===== src/rtl/des_key_schedule.sv =====
`default_nettype none
// +--------------------------------------------------------------------------+
// | des_key_schedule : sequential DES round-key generator (PC-1, C/D rotate,  |
// |                    PC-2); optional KEY_PARITY_CHECK_EN byte parity check  |
// | Revision         : 1.0                                                    |
// +--------------------------------------------------------------------------+
module des_key_schedule #(
  parameter int AUTO_ADVANCE = 0
) (
  input  logic        Clk,
  input  logic        RstN,
  input  logic [63:0] KeyIn,
  input  logic        KeyLoad,
  input  logic        Decrypt,
  input  logic        RoundAdvance,
  output logic [47:0] RoundKey,
  output logic        RoundKeyValid,
  output logic [3:0]  RoundNum,
  output logic        Done
`ifdef KEY_PARITY_CHECK_EN
  ,
  output logic        ParityError
`endif
);

  typedef enum logic [1:0] {
    IDLE  = 2'd0,
    ROUND = 2'd1,
    DONE  = 2'd2
  } state_t;

  localparam int PC1_TBL [56] = '{
    57, 49, 41, 33, 25, 17,  9,  1, 58, 50, 42, 34, 26, 18,
    10,  2, 59, 51, 43, 35, 27, 19, 11,  3, 60, 52, 44, 36,
    63, 55, 47, 39, 31, 23, 15,  7, 62, 54, 46, 38, 30, 22,
    14,  6, 61, 53, 45, 37, 29, 21, 13,  5, 28, 20, 12,  4
  };

  localparam int PC2_TBL [48] = '{
    14, 17, 11, 24,  1,  5,  3, 28, 15,  6, 21, 10,
    23, 19, 12,  4, 26,  8, 16,  7, 27, 20, 13,  2,
    41, 52, 31, 37, 47, 55, 30, 40, 51, 45, 33, 48,
    44, 49, 39, 56, 34, 53, 46, 42, 50, 36, 29, 32
  };

  // Table entries are DES bit numbers (1 = MSB of the source vector).
  function automatic logic [55:0] pc1(input logic [63:0] k);
    logic [55:0] r;
    r = '0;
    for (int i = 0; i < 56; i++) r[6'(55 - i)] = k[6'(64 - PC1_TBL[i])];
    return r;
  endfunction

  function automatic logic [47:0] pc2(input logic [55:0] cd);
    logic [47:0] r;
    r = '0;
    for (int i = 0; i < 48; i++) r[6'(47 - i)] = cd[6'(56 - PC2_TBL[i])];
    return r;
  endfunction

  // SHIFTS[idx] is 1 for rounds 1, 2, 9 and 16, otherwise 2.
  function automatic logic shift_is_two(input logic [4:0] idx);
    return !(idx == 5'd1 || idx == 5'd2 || idx == 5'd9 || idx == 5'd16);
  endfunction

  function automatic logic [27:0] rotl(input logic [27:0] x, input logic two);
    return two ? {x[25:0], x[27:26]} : {x[26:0], x[27]};
  endfunction

  function automatic logic [27:0] rotr(input logic [27:0] x, input logic two);
    return two ? {x[1:0], x[27:2]} : {x[0], x[27:1]};
  endfunction

  state_t      state, state_nxt;
  logic [27:0] c_half, c_nxt;
  logic [27:0] d_half, d_nxt;
  logic [3:0]  round_num, round_nxt;
  logic        dec_mode, dec_nxt;
  logic [55:0] pc1_key;
  logic        step;
  logic        enc_two;
  logic        dec_two;

  assign pc1_key = pc1(KeyIn);
  assign step    = (AUTO_ADVANCE != 0) || RoundAdvance;
  assign enc_two = shift_is_two({1'b0, round_num} + 5'd2);
  assign dec_two = shift_is_two(5'd16 - {1'b0, round_num});

  always_ff @(posedge Clk) begin
    if (!RstN) begin
      state     <= IDLE;
      c_half    <= '0;
      d_half    <= '0;
      round_num <= '0;
      dec_mode  <= 1'b0;
    end else begin
      state     <= state_nxt;
      c_half    <= c_nxt;
      d_half    <= d_nxt;
      round_num <= round_nxt;
      dec_mode  <= dec_nxt;
    end
  end

  always_comb begin
    state_nxt = state;
    c_nxt     = c_half;
    d_nxt     = d_half;
    round_nxt = round_num;
    dec_nxt   = dec_mode;
    if (KeyLoad) begin
      // Decryption starts from C0/D0, which equal C16/D16.
      c_nxt     = Decrypt ? pc1_key[55:28] : rotl(pc1_key[55:28], 1'b0);
      d_nxt     = Decrypt ? pc1_key[27:0]  : rotl(pc1_key[27:0], 1'b0);
      round_nxt = '0;
      dec_nxt   = Decrypt;
      state_nxt = ROUND;
    end else if (state == ROUND && step) begin
      if (round_num == 4'd15) begin
        state_nxt = DONE;
      end else begin
        c_nxt     = dec_mode ? rotr(c_half, dec_two) : rotl(c_half, enc_two);
        d_nxt     = dec_mode ? rotr(d_half, dec_two) : rotl(d_half, enc_two);
        round_nxt = round_num + 4'd1;
      end
    end
  end

  assign RoundKey      = pc2({c_half, d_half});
  assign RoundKeyValid = (state == ROUND);
  assign Done          = (state == DONE);
  assign RoundNum      = round_num;

`ifdef KEY_PARITY_CHECK_EN
  logic parity_bad;
  assign parity_bad = ~(^KeyIn[63:56]) | ~(^KeyIn[55:48]) | ~(^KeyIn[47:40]) |
                      ~(^KeyIn[39:32]) | ~(^KeyIn[31:24]) | ~(^KeyIn[23:16]) |
                      ~(^KeyIn[15:8])  | ~(^KeyIn[7:0]);

  always_ff @(posedge Clk) begin
    if (!RstN)        ParityError <= 1'b0;
    else if (KeyLoad) ParityError <= parity_bad;
  end
`else
  logic unused_parity_bits;
  assign unused_parity_bits = ^{KeyIn[56], KeyIn[48], KeyIn[40], KeyIn[32],
                                KeyIn[24], KeyIn[16], KeyIn[8],  KeyIn[0]};
`endif

endmodule
`default_nettype wire


===== config.mk =====
export PLATFORM = ihp-sg13g2
export DESIGN_NAME = des_key_schedule
export DESIGN_NICKNAME = d
export VERILOG_FILES = /design/src/rtl/des_key_schedule.sv
export SDC_FILE = /design/constraint.sdc
export NUM_CORES = 1
export LEC_CHECK = 0
export ABC_AREA = 0
export CAP_MARGIN = 20
export CORE_ASPECT_RATIO = 1.2
export CORE_MARGIN = 20
export CORE_UTILIZATION = 40
export DETAILED_ROUTE_END_ITERATION = 10
export DONT_BUFFER_PORTS = 1
export HOLD_SLACK_MARGIN = 0.1
export SLEW_MARGIN = 5
export SYNTH_ARGS = -nofsm -noshare
export SYNTH_HDL_FRONTEND = slang
export SYNTH_SLANG_ARGS = --single-unit

===== constraint.sdc =====
create_clock -name Clk -period 1.38 [get_ports Clk]
set_clock_uncertainty 0.2 [all_clocks]
set_input_delay 0.276 -clock Clk [delete_from_list [all_inputs] [get_ports Clk]]
set_output_delay 0.276 -clock Clk [all_outputs]
set_load 0.1 [all_outputs]

==> results.yml, run 1 <==
grt:
  antenna_found_initial: 0
  grt_first_pass_wirelength_um: 62900
  grt_start_max_net_pins: 25
  track_usage_pct: 10.2
  grt_pass1_vias: 9469
  gr-total-overflow: 0
final_layout:
  syn2layout_area_growth_pct: 34.7
  final_cells: 1525
  final_layout_size_suffix_gt1_share_pct: 18.5
  num_antenna_cells: 0
  num-nets-final: 1581
  fin_util_pct: 55.7
drt:
  wl_per_cell_um: 26.3
  antenna_left: 0
  routed_wl_um: 40100
  drc: 0
  via_count: 9932
  drtPass1Iterations: 4
  drt-initial-drc-count: 909
  viasPerCell: 6.51
sta:
  worst_slack_ps: -143
  hold_ws_ps: -130
  maxSlewViolCount: 0
  tightest_slew_ps: 262
  finalCritPeriodShare_pct: 110
  rsz0062_at_grt: "yes"
  hold_viol_final: 5
  slew_headroom_pct: 89.6
  setup_viol: 59
  min_period_ps: 1520
  fmax_mhz: 657
  drv_fanout: 1
min_path:
  hold_depth: 1
  hp-class: "primary input to flop"
  whs_endpoint: "d_half[20]$_SDFFE_PN0P_"
  min-delay-start: "KeyLoad"
pwr:
  total_power_uw: 6280
  ir_worst_vdd_uv: 40800
  power_leakage_uw: 1.10
  p_per_area_nw_per_um2: 328
clock_network:
  cts_tree: "done"
  cts_buffer_depth: 2
  cts_made_buffers: 17
  ctsHtreeMaxLevel: 4
  root_buffer: "buf_8"
  clk_latency_ps: 300
  clk_pin_slew_ps: 30
  postCtsHoldBufs: 14
  clock-sinks: 63
critical_path:
  reg2reg_from: "RoundNum[0]$_SDFFE_PP0P_"
  slowest_delay_ps: 220
  arrival_ps: 1470
  path_delay_family: "compound AO/OA/AOI/OAI gates"
  crit_slowest_cell: "dfrbpq_2"
  worstSetupStartpointType: "flop"
  r2r_end: "d_half[0]$_SDFFE_PN0P_"
  required_ps: 1330
  crit_buf_inv: 2
  crit_chain: "buf_2, or2_1, a21oi_2, buf_8, a22oi_1, a21o_1, a221oi_1"
  critical_path_class: "flop to flop"
  cp-end-kind: "flop"
  cp_max_fo: 6
  reg2reg_depth: 7
  reg2reg_slack_ps: -140
yosys:
  synth_cell_types: 34
  syn_area_um2: 14200
  synthesis.instances: 1253
  synth_top_cell_area_share_pct: 21.7
  synth-seq-cells: 63
  yosysTopAreaCell: "dfrbpq_1"
  yosys_warnings: 1
  ys_top_cells_by_count: "168 x buf_1, 124 x o21ai_1, 96 x nand2_1"
  synthTopCellsByArea: "dfrbpq_1 22%, buf_1 8.6%, o21ai_1 7.9%"
  synth-main-ff-cell: "dfrbpq_1"
  synth.most_common_cell: "buf_1"
  yosysSeqAreaShare_pct: 21.7
  syn_area_per_cell_um2: 11.4
run_status:
  failed_checks: "hold timing, fanout limit, setup timing"
  status: "finished, violations left"
floorplan:
  io_pins: 123
  std_cell_rows: 53
  tap-cell-count: 0
  design.core.area_um2: 34400
  dieArea_um2: 52300
  die_x_um: 212
  die_h_um: 247
  initial_core_util_pct: 41.3
place:
  dp_cells: 1439
  pre_cts_ws_ps: -197
  portBuffers: 0
  gp_congestion: 0.529
  dp_hpwl_um: 29900
flow_run:
  max_cap_violations: 0
-- worst max-delay path by stage --
stage                                   startpoint                 endpoint  slack, ps  cells past startpoint
after floorplan           RoundNum[3]$_SDFFE_PP0P_  c_half[22]$_SDFFE_PN0P_       -220                      9
after global placement    RoundNum[1]$_SDFFE_PP0P_   d_half[0]$_SDFFE_PN0P_       -160                      7
after detailed placement  RoundNum[1]$_SDFFE_PP0P_   d_half[0]$_SDFFE_PN0P_       -200                      7
after CTS                 RoundNum[3]$_SDFFE_PP0P_  d_half[12]$_SDFFE_PN0P_       -100                      7
after global routing      RoundNum[0]$_SDFFE_PP0P_   d_half[0]$_SDFFE_PN0P_       -210                      7
final                     RoundNum[0]$_SDFFE_PP0P_   d_half[0]$_SDFFE_PN0P_       -140                      7
-- sequential cells by signal, indices dropped and copies added, names as in the netlist --
| register | flops |
|---|---|
| c_half | 28 |
| d_half | 28 |
| RoundNum | 4 |
| state | 2 |
| dec_mode | 1 |
-- power breakdown --
group | switching (µW) | total (µW) | internal, µW
Clock | 767 | 2620 | 1850
Combinational | 652 | 1060 | 410
Sequential | 58.1 | 2600 | 2540
-- final cells by class --
cell class	count	area (µm²)
clock buffers	31	851
clock inverters	1	5.44
fillers	1974	15300
inverters	28	158
multi-input cells	937	9230
flip-flops and latches	63	3100
tie cells	85	617
repair buffers	380	5210
-- cell usage in the layout (no fill, tap or decap), types with 36 or more instances in the layout --
cell / n
dfrbpq_1: 57
nand3b_1: 43
nand2_1: 85
a221oi_1: 36
tiehi: 63
nor2_1: 50
nand3_1: 65
nand4_1: 73
nand2b_1: 89
nor3_1: 78
o21ai_1: 124
or2_1: 80
buf_4: 41
buf_1: 165
a21oi_1: 71
buf_2: 80
buf_8: 79
-- cells by family after synthesis --
family / Yosys count / share of synthesized area (%)
simple gates: 643 / 41.8
compound gates: 279 / 19.9
buf+inv: 251 / 14.7
flops: 63 / 21.7
mux: 13 / 1.66
xor+xnor: 2 / 0.204
other cells: 2 / 0.102
-- per-stage QoR --
step	TNS (ps)	area, µm²
5_1_grt	-8230	19200
3_3_place_gp	-5020	16400
2_1_floorplan	-10110	14900
6_report	-4740	19200
4_1_cts	-2770	18700
3_5_place_dp	-6060	16400
-- layer usage --
metal   vias to the layer above  global-route usage (%)  routed length, µm
Metal5                        -                       0                 35
Metal3                      497                    15.8              17500
Metal2                     4598                    25.5              19300
Metal4                        5                   0.294               3290
Metal1                     4832                       -                  -
-- repair_timing --
action,in CTS,in global routing
pin swaps,79,41
setup buffers,28,16
setup endpoints to repair,71,72
hold endpoints to repair,29,19
resized for setup,157,68
Note: power is estimated with default switching activity, not from simulation.
==> inputs of run 2 (changes only) <==
Settings changed: CORE_ASPECT_RATIO 1.2 to 2, TNS_END_PERCENT set to 10.
==> results.yml, run 2 (same netlist as run 1, synthesis figures left out) <==
critical_path:
  reg2reg_depth: 10
  cp.depth: 10
  crit_slowest_cell: "dfrbpq_2"
  arrival_ps: 1550
  cp_common_cell: "buf_8"
  slowest_delay_ps: 220
  crit_chain: "buf_8, buf_16, or2_1, buf_1, buf_2, buf_8, a22oi_1, nand2b_1, and3_1, nor4_2"
  cp-end-kind: "flop"
  required_ps: 1320
  path_delay_family: "simple AND/OR/NAND/NOR gates"
  cp_max_fo: 6
  critical_path_class: "flop to flop"
  worstSetupStartpointType: "flop"
  crit_buf_inv: 5
drt:
  drt-initial-drc-count: 1264
  routed_wl_um: 41700
  drtPass1Iterations: 5
  viasPerCell: 6.62
  wirelength_metal2_um: 20700
  wl_metal4_um: 6340
  drc: 0
  highest_layer: "Metal5"
  antenna_left: 0
  via_count: 10200
  wl_per_cell_um: 27.1
  wl_metal3_um: 14600
sta:
  fin_setup_tns_ps: -9970
  min_period_ps: 1610
  slew_headroom_pct: 89.6
  drv_fanout: 1
  hold_viol_final: 3
  maxSlewViolCount: 0
  worst_slack_ps: -226
  setup_viol: 56
  tightest_slew_ps: 261
  finalCritPeriodShare_pct: 116
  hold_ws_ps: -137
  fmax_mhz: 622
  rsz0062_at_grt: "yes"
floorplan:
  design.core.area_um2: 34700
  initial_core_util_pct: 41.0
  io_pins: 123
  die_h_um: 307
  dieArea_um2: 53200
  die_x_um: 173
  std_cell_rows: 69
  tap-cell-count: 0
clock_network:
  cts_buffer_depth: 2
  ctsHtreeMaxLevel: 4
  clk_pin_slew_ps: 30
  clk_latency_ps: 300
  clock-sinks: 63
  cts_tree: "done"
  cts_made_buffers: 17
  root_buffer: "buf_8"
final_layout:
  fin_util_pct: 53.5
  design_area_um2: 18500
  num-nets-final: 1596
  num_antenna_cells: 0
  syn2layout_area_growth_pct: 30.3
  layout_common_cells: "203 x buf_1, 124 x o21ai_1, 94 x nand2_1"
  final_layout_size_suffix_gt1_share_pct: 15.3
  layout_commonest_cell: "buf_1"
  final_cells: 1539
place:
  dp_hpwl_um: 31800
  gp_congestion: 0.547
  dp_cells: 1450
  portBuffers: 0
  place_area_um2: 16300
flow_run:
  max_cap_violations: 0
run_status:
  failed_checks: "hold timing, fanout limit, setup timing"
  status: "finished, violations left"
pwr:
  p_per_area_nw_per_um2: 337
  ir_worst_vdd_uv: 24500
  power_leakage_uw: 1.13
grt:
  grt_pass1_vias: 9199
  gr-total-overflow: 0
  grt_start_max_net_pins: 25
  track_usage_pct: 10.4
  antenna_found_initial: 0
  grt_first_pass_wirelength_um: 63300
min_path:
  hold_depth: 1
  hp-class: "primary input to flop"
## run 2: changes by cell type in the layout (fill, tap and decap cells not counted), sizes merged
cell	previous run	this run
buf	397	408
dlygate4sd3	14	17
## run 2: path summary, 6_finish.rpt
check	from	end	slack, ps
min reg2reg	c_half[21]$_SDFFE_PN0P_	c_half[21]$_SDFFE_PN0P_	150
min	KeyLoad	d_half[20]$_SDFFE_PN0P_	-140
max reg2reg	RoundNum[0]$_SDFFE_PP0P_	c_half[3]$_SDFFE_PN0P_	-230
max	RoundNum[0]$_SDFFE_PP0P_	c_half[3]$_SDFFE_PN0P_	-230
## run 2: cell type report
type	count	area [µm²]
Clock buffer	30	844
Fill cell	2058	16100
Clock inverter	1	5.44
Multi-Input combinational cell	937	9150
Sequential cell	63	3100
Timing Repair Buffer	395	4670
Tie cell	85	617
Inverter	28	154
## run 2: where the power goes
| group | switching, µW | total, µW | internal (µW) |
|---|---|---|---|
| Combinational | 652 | 1040 | 391 |
| Sequential | 57.9 | 2600 | 2540 |
| Clock | 771 | 2610 | 1840 |
| Total | 1480 | 6250 | 4770 |
## run 2: stage by stage
| step | power [µW] | worst slack (ps) | hold WS (ps) |
|---|---|---|---|
| finish | 6250 | -226 | -137 |
| global route | 6460 | -304 | -146 |
| CTS | 6240 | -185 | -147 |
| detailed placement | 3530 | -381 | 144 |
| global placement | 3520 | -331 | 132 |
| floorplan | 3290 | -224 | 99.4 |
## run 2: layer usage
| metal | track usage (%) | vias to the layer above |
|---|---|---|
| Metal4 | 1.91 | 10 |
| Metal1 | - | 4859 |
| Metal3 | 12.4 | 793 |
| Metal2 | 29.9 | 4529 |
| Metal5 | 0 | - |
## run 2: repair_timing
item,in CTS,in global routing
gates resized for setup,88,50
setup endpoints to repair,75,81
endpoints found under the hold margin,31,16
pin swaps,38,27
setup buffers,28,12
hold buffers,16,1
==> inputs of run 3 (changes only) <==
Settings changed: CORE_UTILIZATION 40 to 60, PLACE_DENSITY set to 0.79, RECOVER_POWER set to 25, SKIP_CTS_REPAIR_TIMING set to 1.
==> results.yml, run 3 (same netlist as run 1, synthesis figures left out) <==
run_status:
  status: "finished, violations left"
  failed_checks: "hold timing, fanout limit, setup timing"
final_layout:
  syn2layout_area_growth_pct: 29.2
  num_antenna_cells: 0
  layout_common_cells: "203 x buf_1, 124 x o21ai_1, 93 x nand2_1"
  nFillCells: 879
  final-seq-area_um2: 3100
  num-nets-final: 1588
  multiInputGateArea_um2: 9160
  layout_commonest_cell: "buf_1"
  final_layout_size_suffix_gt1_share_pct: 15.4
  final_cells: 1532
grt:
  metal4_usage_pct: 4.12
  grt.busiest_layer: "Metal2"
  antenna_found_initial: 0
  gr-total-overflow: 0
  grt_first_pass_wirelength_um: 63900
  grt_start_max_net_pins: 25
  metal3_usage_pct: 17.5
  grt_pass1_vias: 9376
  grt_util_metal2_pct: 40.5
  track_usage_pct: 14.7
sta:
  tightest_slew_ps: 426
  min_period_ps: 1690
  worst_slack_ps: -308
  setup_viol: 61
  finalCritPeriodShare_pct: 122
  rsz0062_at_grt: "yes"
  hold_ws_ps: -123
  fmax_mhz: 592
  hold_viol_final: 4
  slew_headroom_pct: 83.0
  drv_fanout: 2
  maxSlewViolCount: 0
drt:
  routed_wl_um: 47400
  drc: 0
  viasPerCell: 7.42
  drt-initial-drc-count: 1644
  drtPass1Iterations: 5
  via_count: 11400
  antenna_left: 0
  wl_per_cell_um: 30.9
critical_path:
  arrival_ps: 1650
  cp-startpoint: "RoundNum[2]$_SDFFE_PP0P_"
  required_ps: 1340
  reg2reg_slack_ps: -310
  slowest_delay_ps: 250
  critical_path_class: "flop to flop"
  worstSetupStartpointType: "flop"
  r2r_end: "d_half[26]$_SDFFE_PN0P_"
  reg2reg_from: "RoundNum[2]$_SDFFE_PP0P_"
  crit_buf_inv: 2
  cp-end-kind: "flop"
  crit_chain: "buf_1, and4_2, nor2_2, nand2_2, a221oi_1, buf_2, a221oi_1"
  cp.depth: 7
  cp_common_cell: "a221oi_1"
  critPathCapture: "d_half[26]$_SDFFE_PN0P_"
  crit_slowest_cell: "a221oi_1"
  path_delay_family: "simple AND/OR/NAND/NOR gates"
  cp_max_fo: 8
  reg2reg_depth: 7
pwr:
  power_frac_clock_pct: 42.2
  p_sw_uw: 1590
  p_per_area_nw_per_um2: 346
  seqPwrFrac_pct: 41.0
  p_sw_share_pct: 25.0
  p_comb_share_pct: 16.8
  p_int_uw: 4760
  ir_worst_vdd_uv: 6670
  power_leakage_uw: 0.457
floorplan:
  design.core.area_um2: 23000
  die_x_um: 149
  die_h_um: 258
  std_cell_rows: 56
  initial_core_util_pct: 61.9
  dieArea_um2: 38400
  io_pins: 123
  tap-cell-count: 0
clock_network:
  clock-sinks: 63
  cts_tree: "done"
  ctsHtreeMaxLevel: 4
  cts_made_buffers: 17
  root_buffer: "buf_8"
  cts_buffer_depth: 2
  clk_latency_ps: 310
  clk_pin_slew_ps: 30
flow_run:
  max_cap_violations: 0
min_path:
  hp-class: "primary input to flop"
place:
  portBuffers: 0
  dp_hpwl_um: 30900
  gp_congestion: 0.544
  dp_cells: 1470
run 3: cell types whose count changed in the layout (fill, tap and decap cells not counted), sizes merged:
cell / delta
buf: -4
dlygate4sd3: -3
run 3: power by group through the flow:
stage | sequential (µW) | combinational (µW) | clock [µW]
3_3_place_gp | 2610 | 893 | 0
3_5_place_dp | 2610 | 910 | 0
5_1_grt | 2600 | 1110 | 2780
6_report | 2600 | 1070 | 2680
2_1_floorplan | 2570 | 722 | 0
4_1_cts | 2590 | 925 | 2680
run 3: final cells by class:
cell class / count / area share, %
tie: 85 / 3.36
clock buffer: 31 / 4.63
inverter: 28 / 0.859
timing repair buffer: 387 / 24.4
clock inverter: 1 / 0.0296
multi-input combinational: 937 / 49.9
sequential: 63 / 16.9
run 3: worst register-to-register path, stage delays in order, from the launching register on:
cell and delay (ps):
dfrbpq_2 240, buf_1 100, and4_2 140, nor2_2 220
nand2_2 170, a221oi_1 260, buf_2 150, a221oi_1 70
run 3: worst min path at each step:
stage | to | cells after the start | slack (ps) | start
6_report | state[0]$_SDFFE_PN0P_ | 2 | -120 | KeyLoad
4_1_cts | dec_mode$_SDFFE_PN0P_ | 2 | -130 | RstN
5_1_grt | state[0]$_SDFFE_PN0P_ | 2 | -140 | KeyLoad
3_3_place_gp | RoundNum[3]$_SDFFE_PP0P_ | 2 | 130 | RoundNum[3]$_SDFFE_PP0P_
3_5_place_dp | RoundNum[3]$_SDFFE_PP0P_ | 2 | 130 | RoundNum[3]$_SDFFE_PP0P_
2_1_floorplan | state[1]$_SDFFE_PP0P_ | 2 | 100 | state[1]$_SDFFE_PP0P_
run 3: layer usage:
metal	up-vias	routed length, µm
Metal1	4842	-
Metal2	4930	19600
Metal3	1541	15900
Metal4	54	11600
Metal5	-	212
run 3: metrics by stage:
step / total power, µW / TNS, ps / utilization (%) / instance area [µm²] / setup WS [ps]
floorplan: 3290 / -10480 / - / 14800 / -224
global placement: 3510 / -6000 / 72.5 / 16700 / -154
detailed placement: 3520 / -9070 / 72.6 / 16700 / -324
CTS: 6190 / -11630 / 76.3 / 17500 / -350
global route: 6490 / -16050 / 80.0 / 18400 / -346
finish: 6350 / -11940 / 80.0 / 18400 / -308
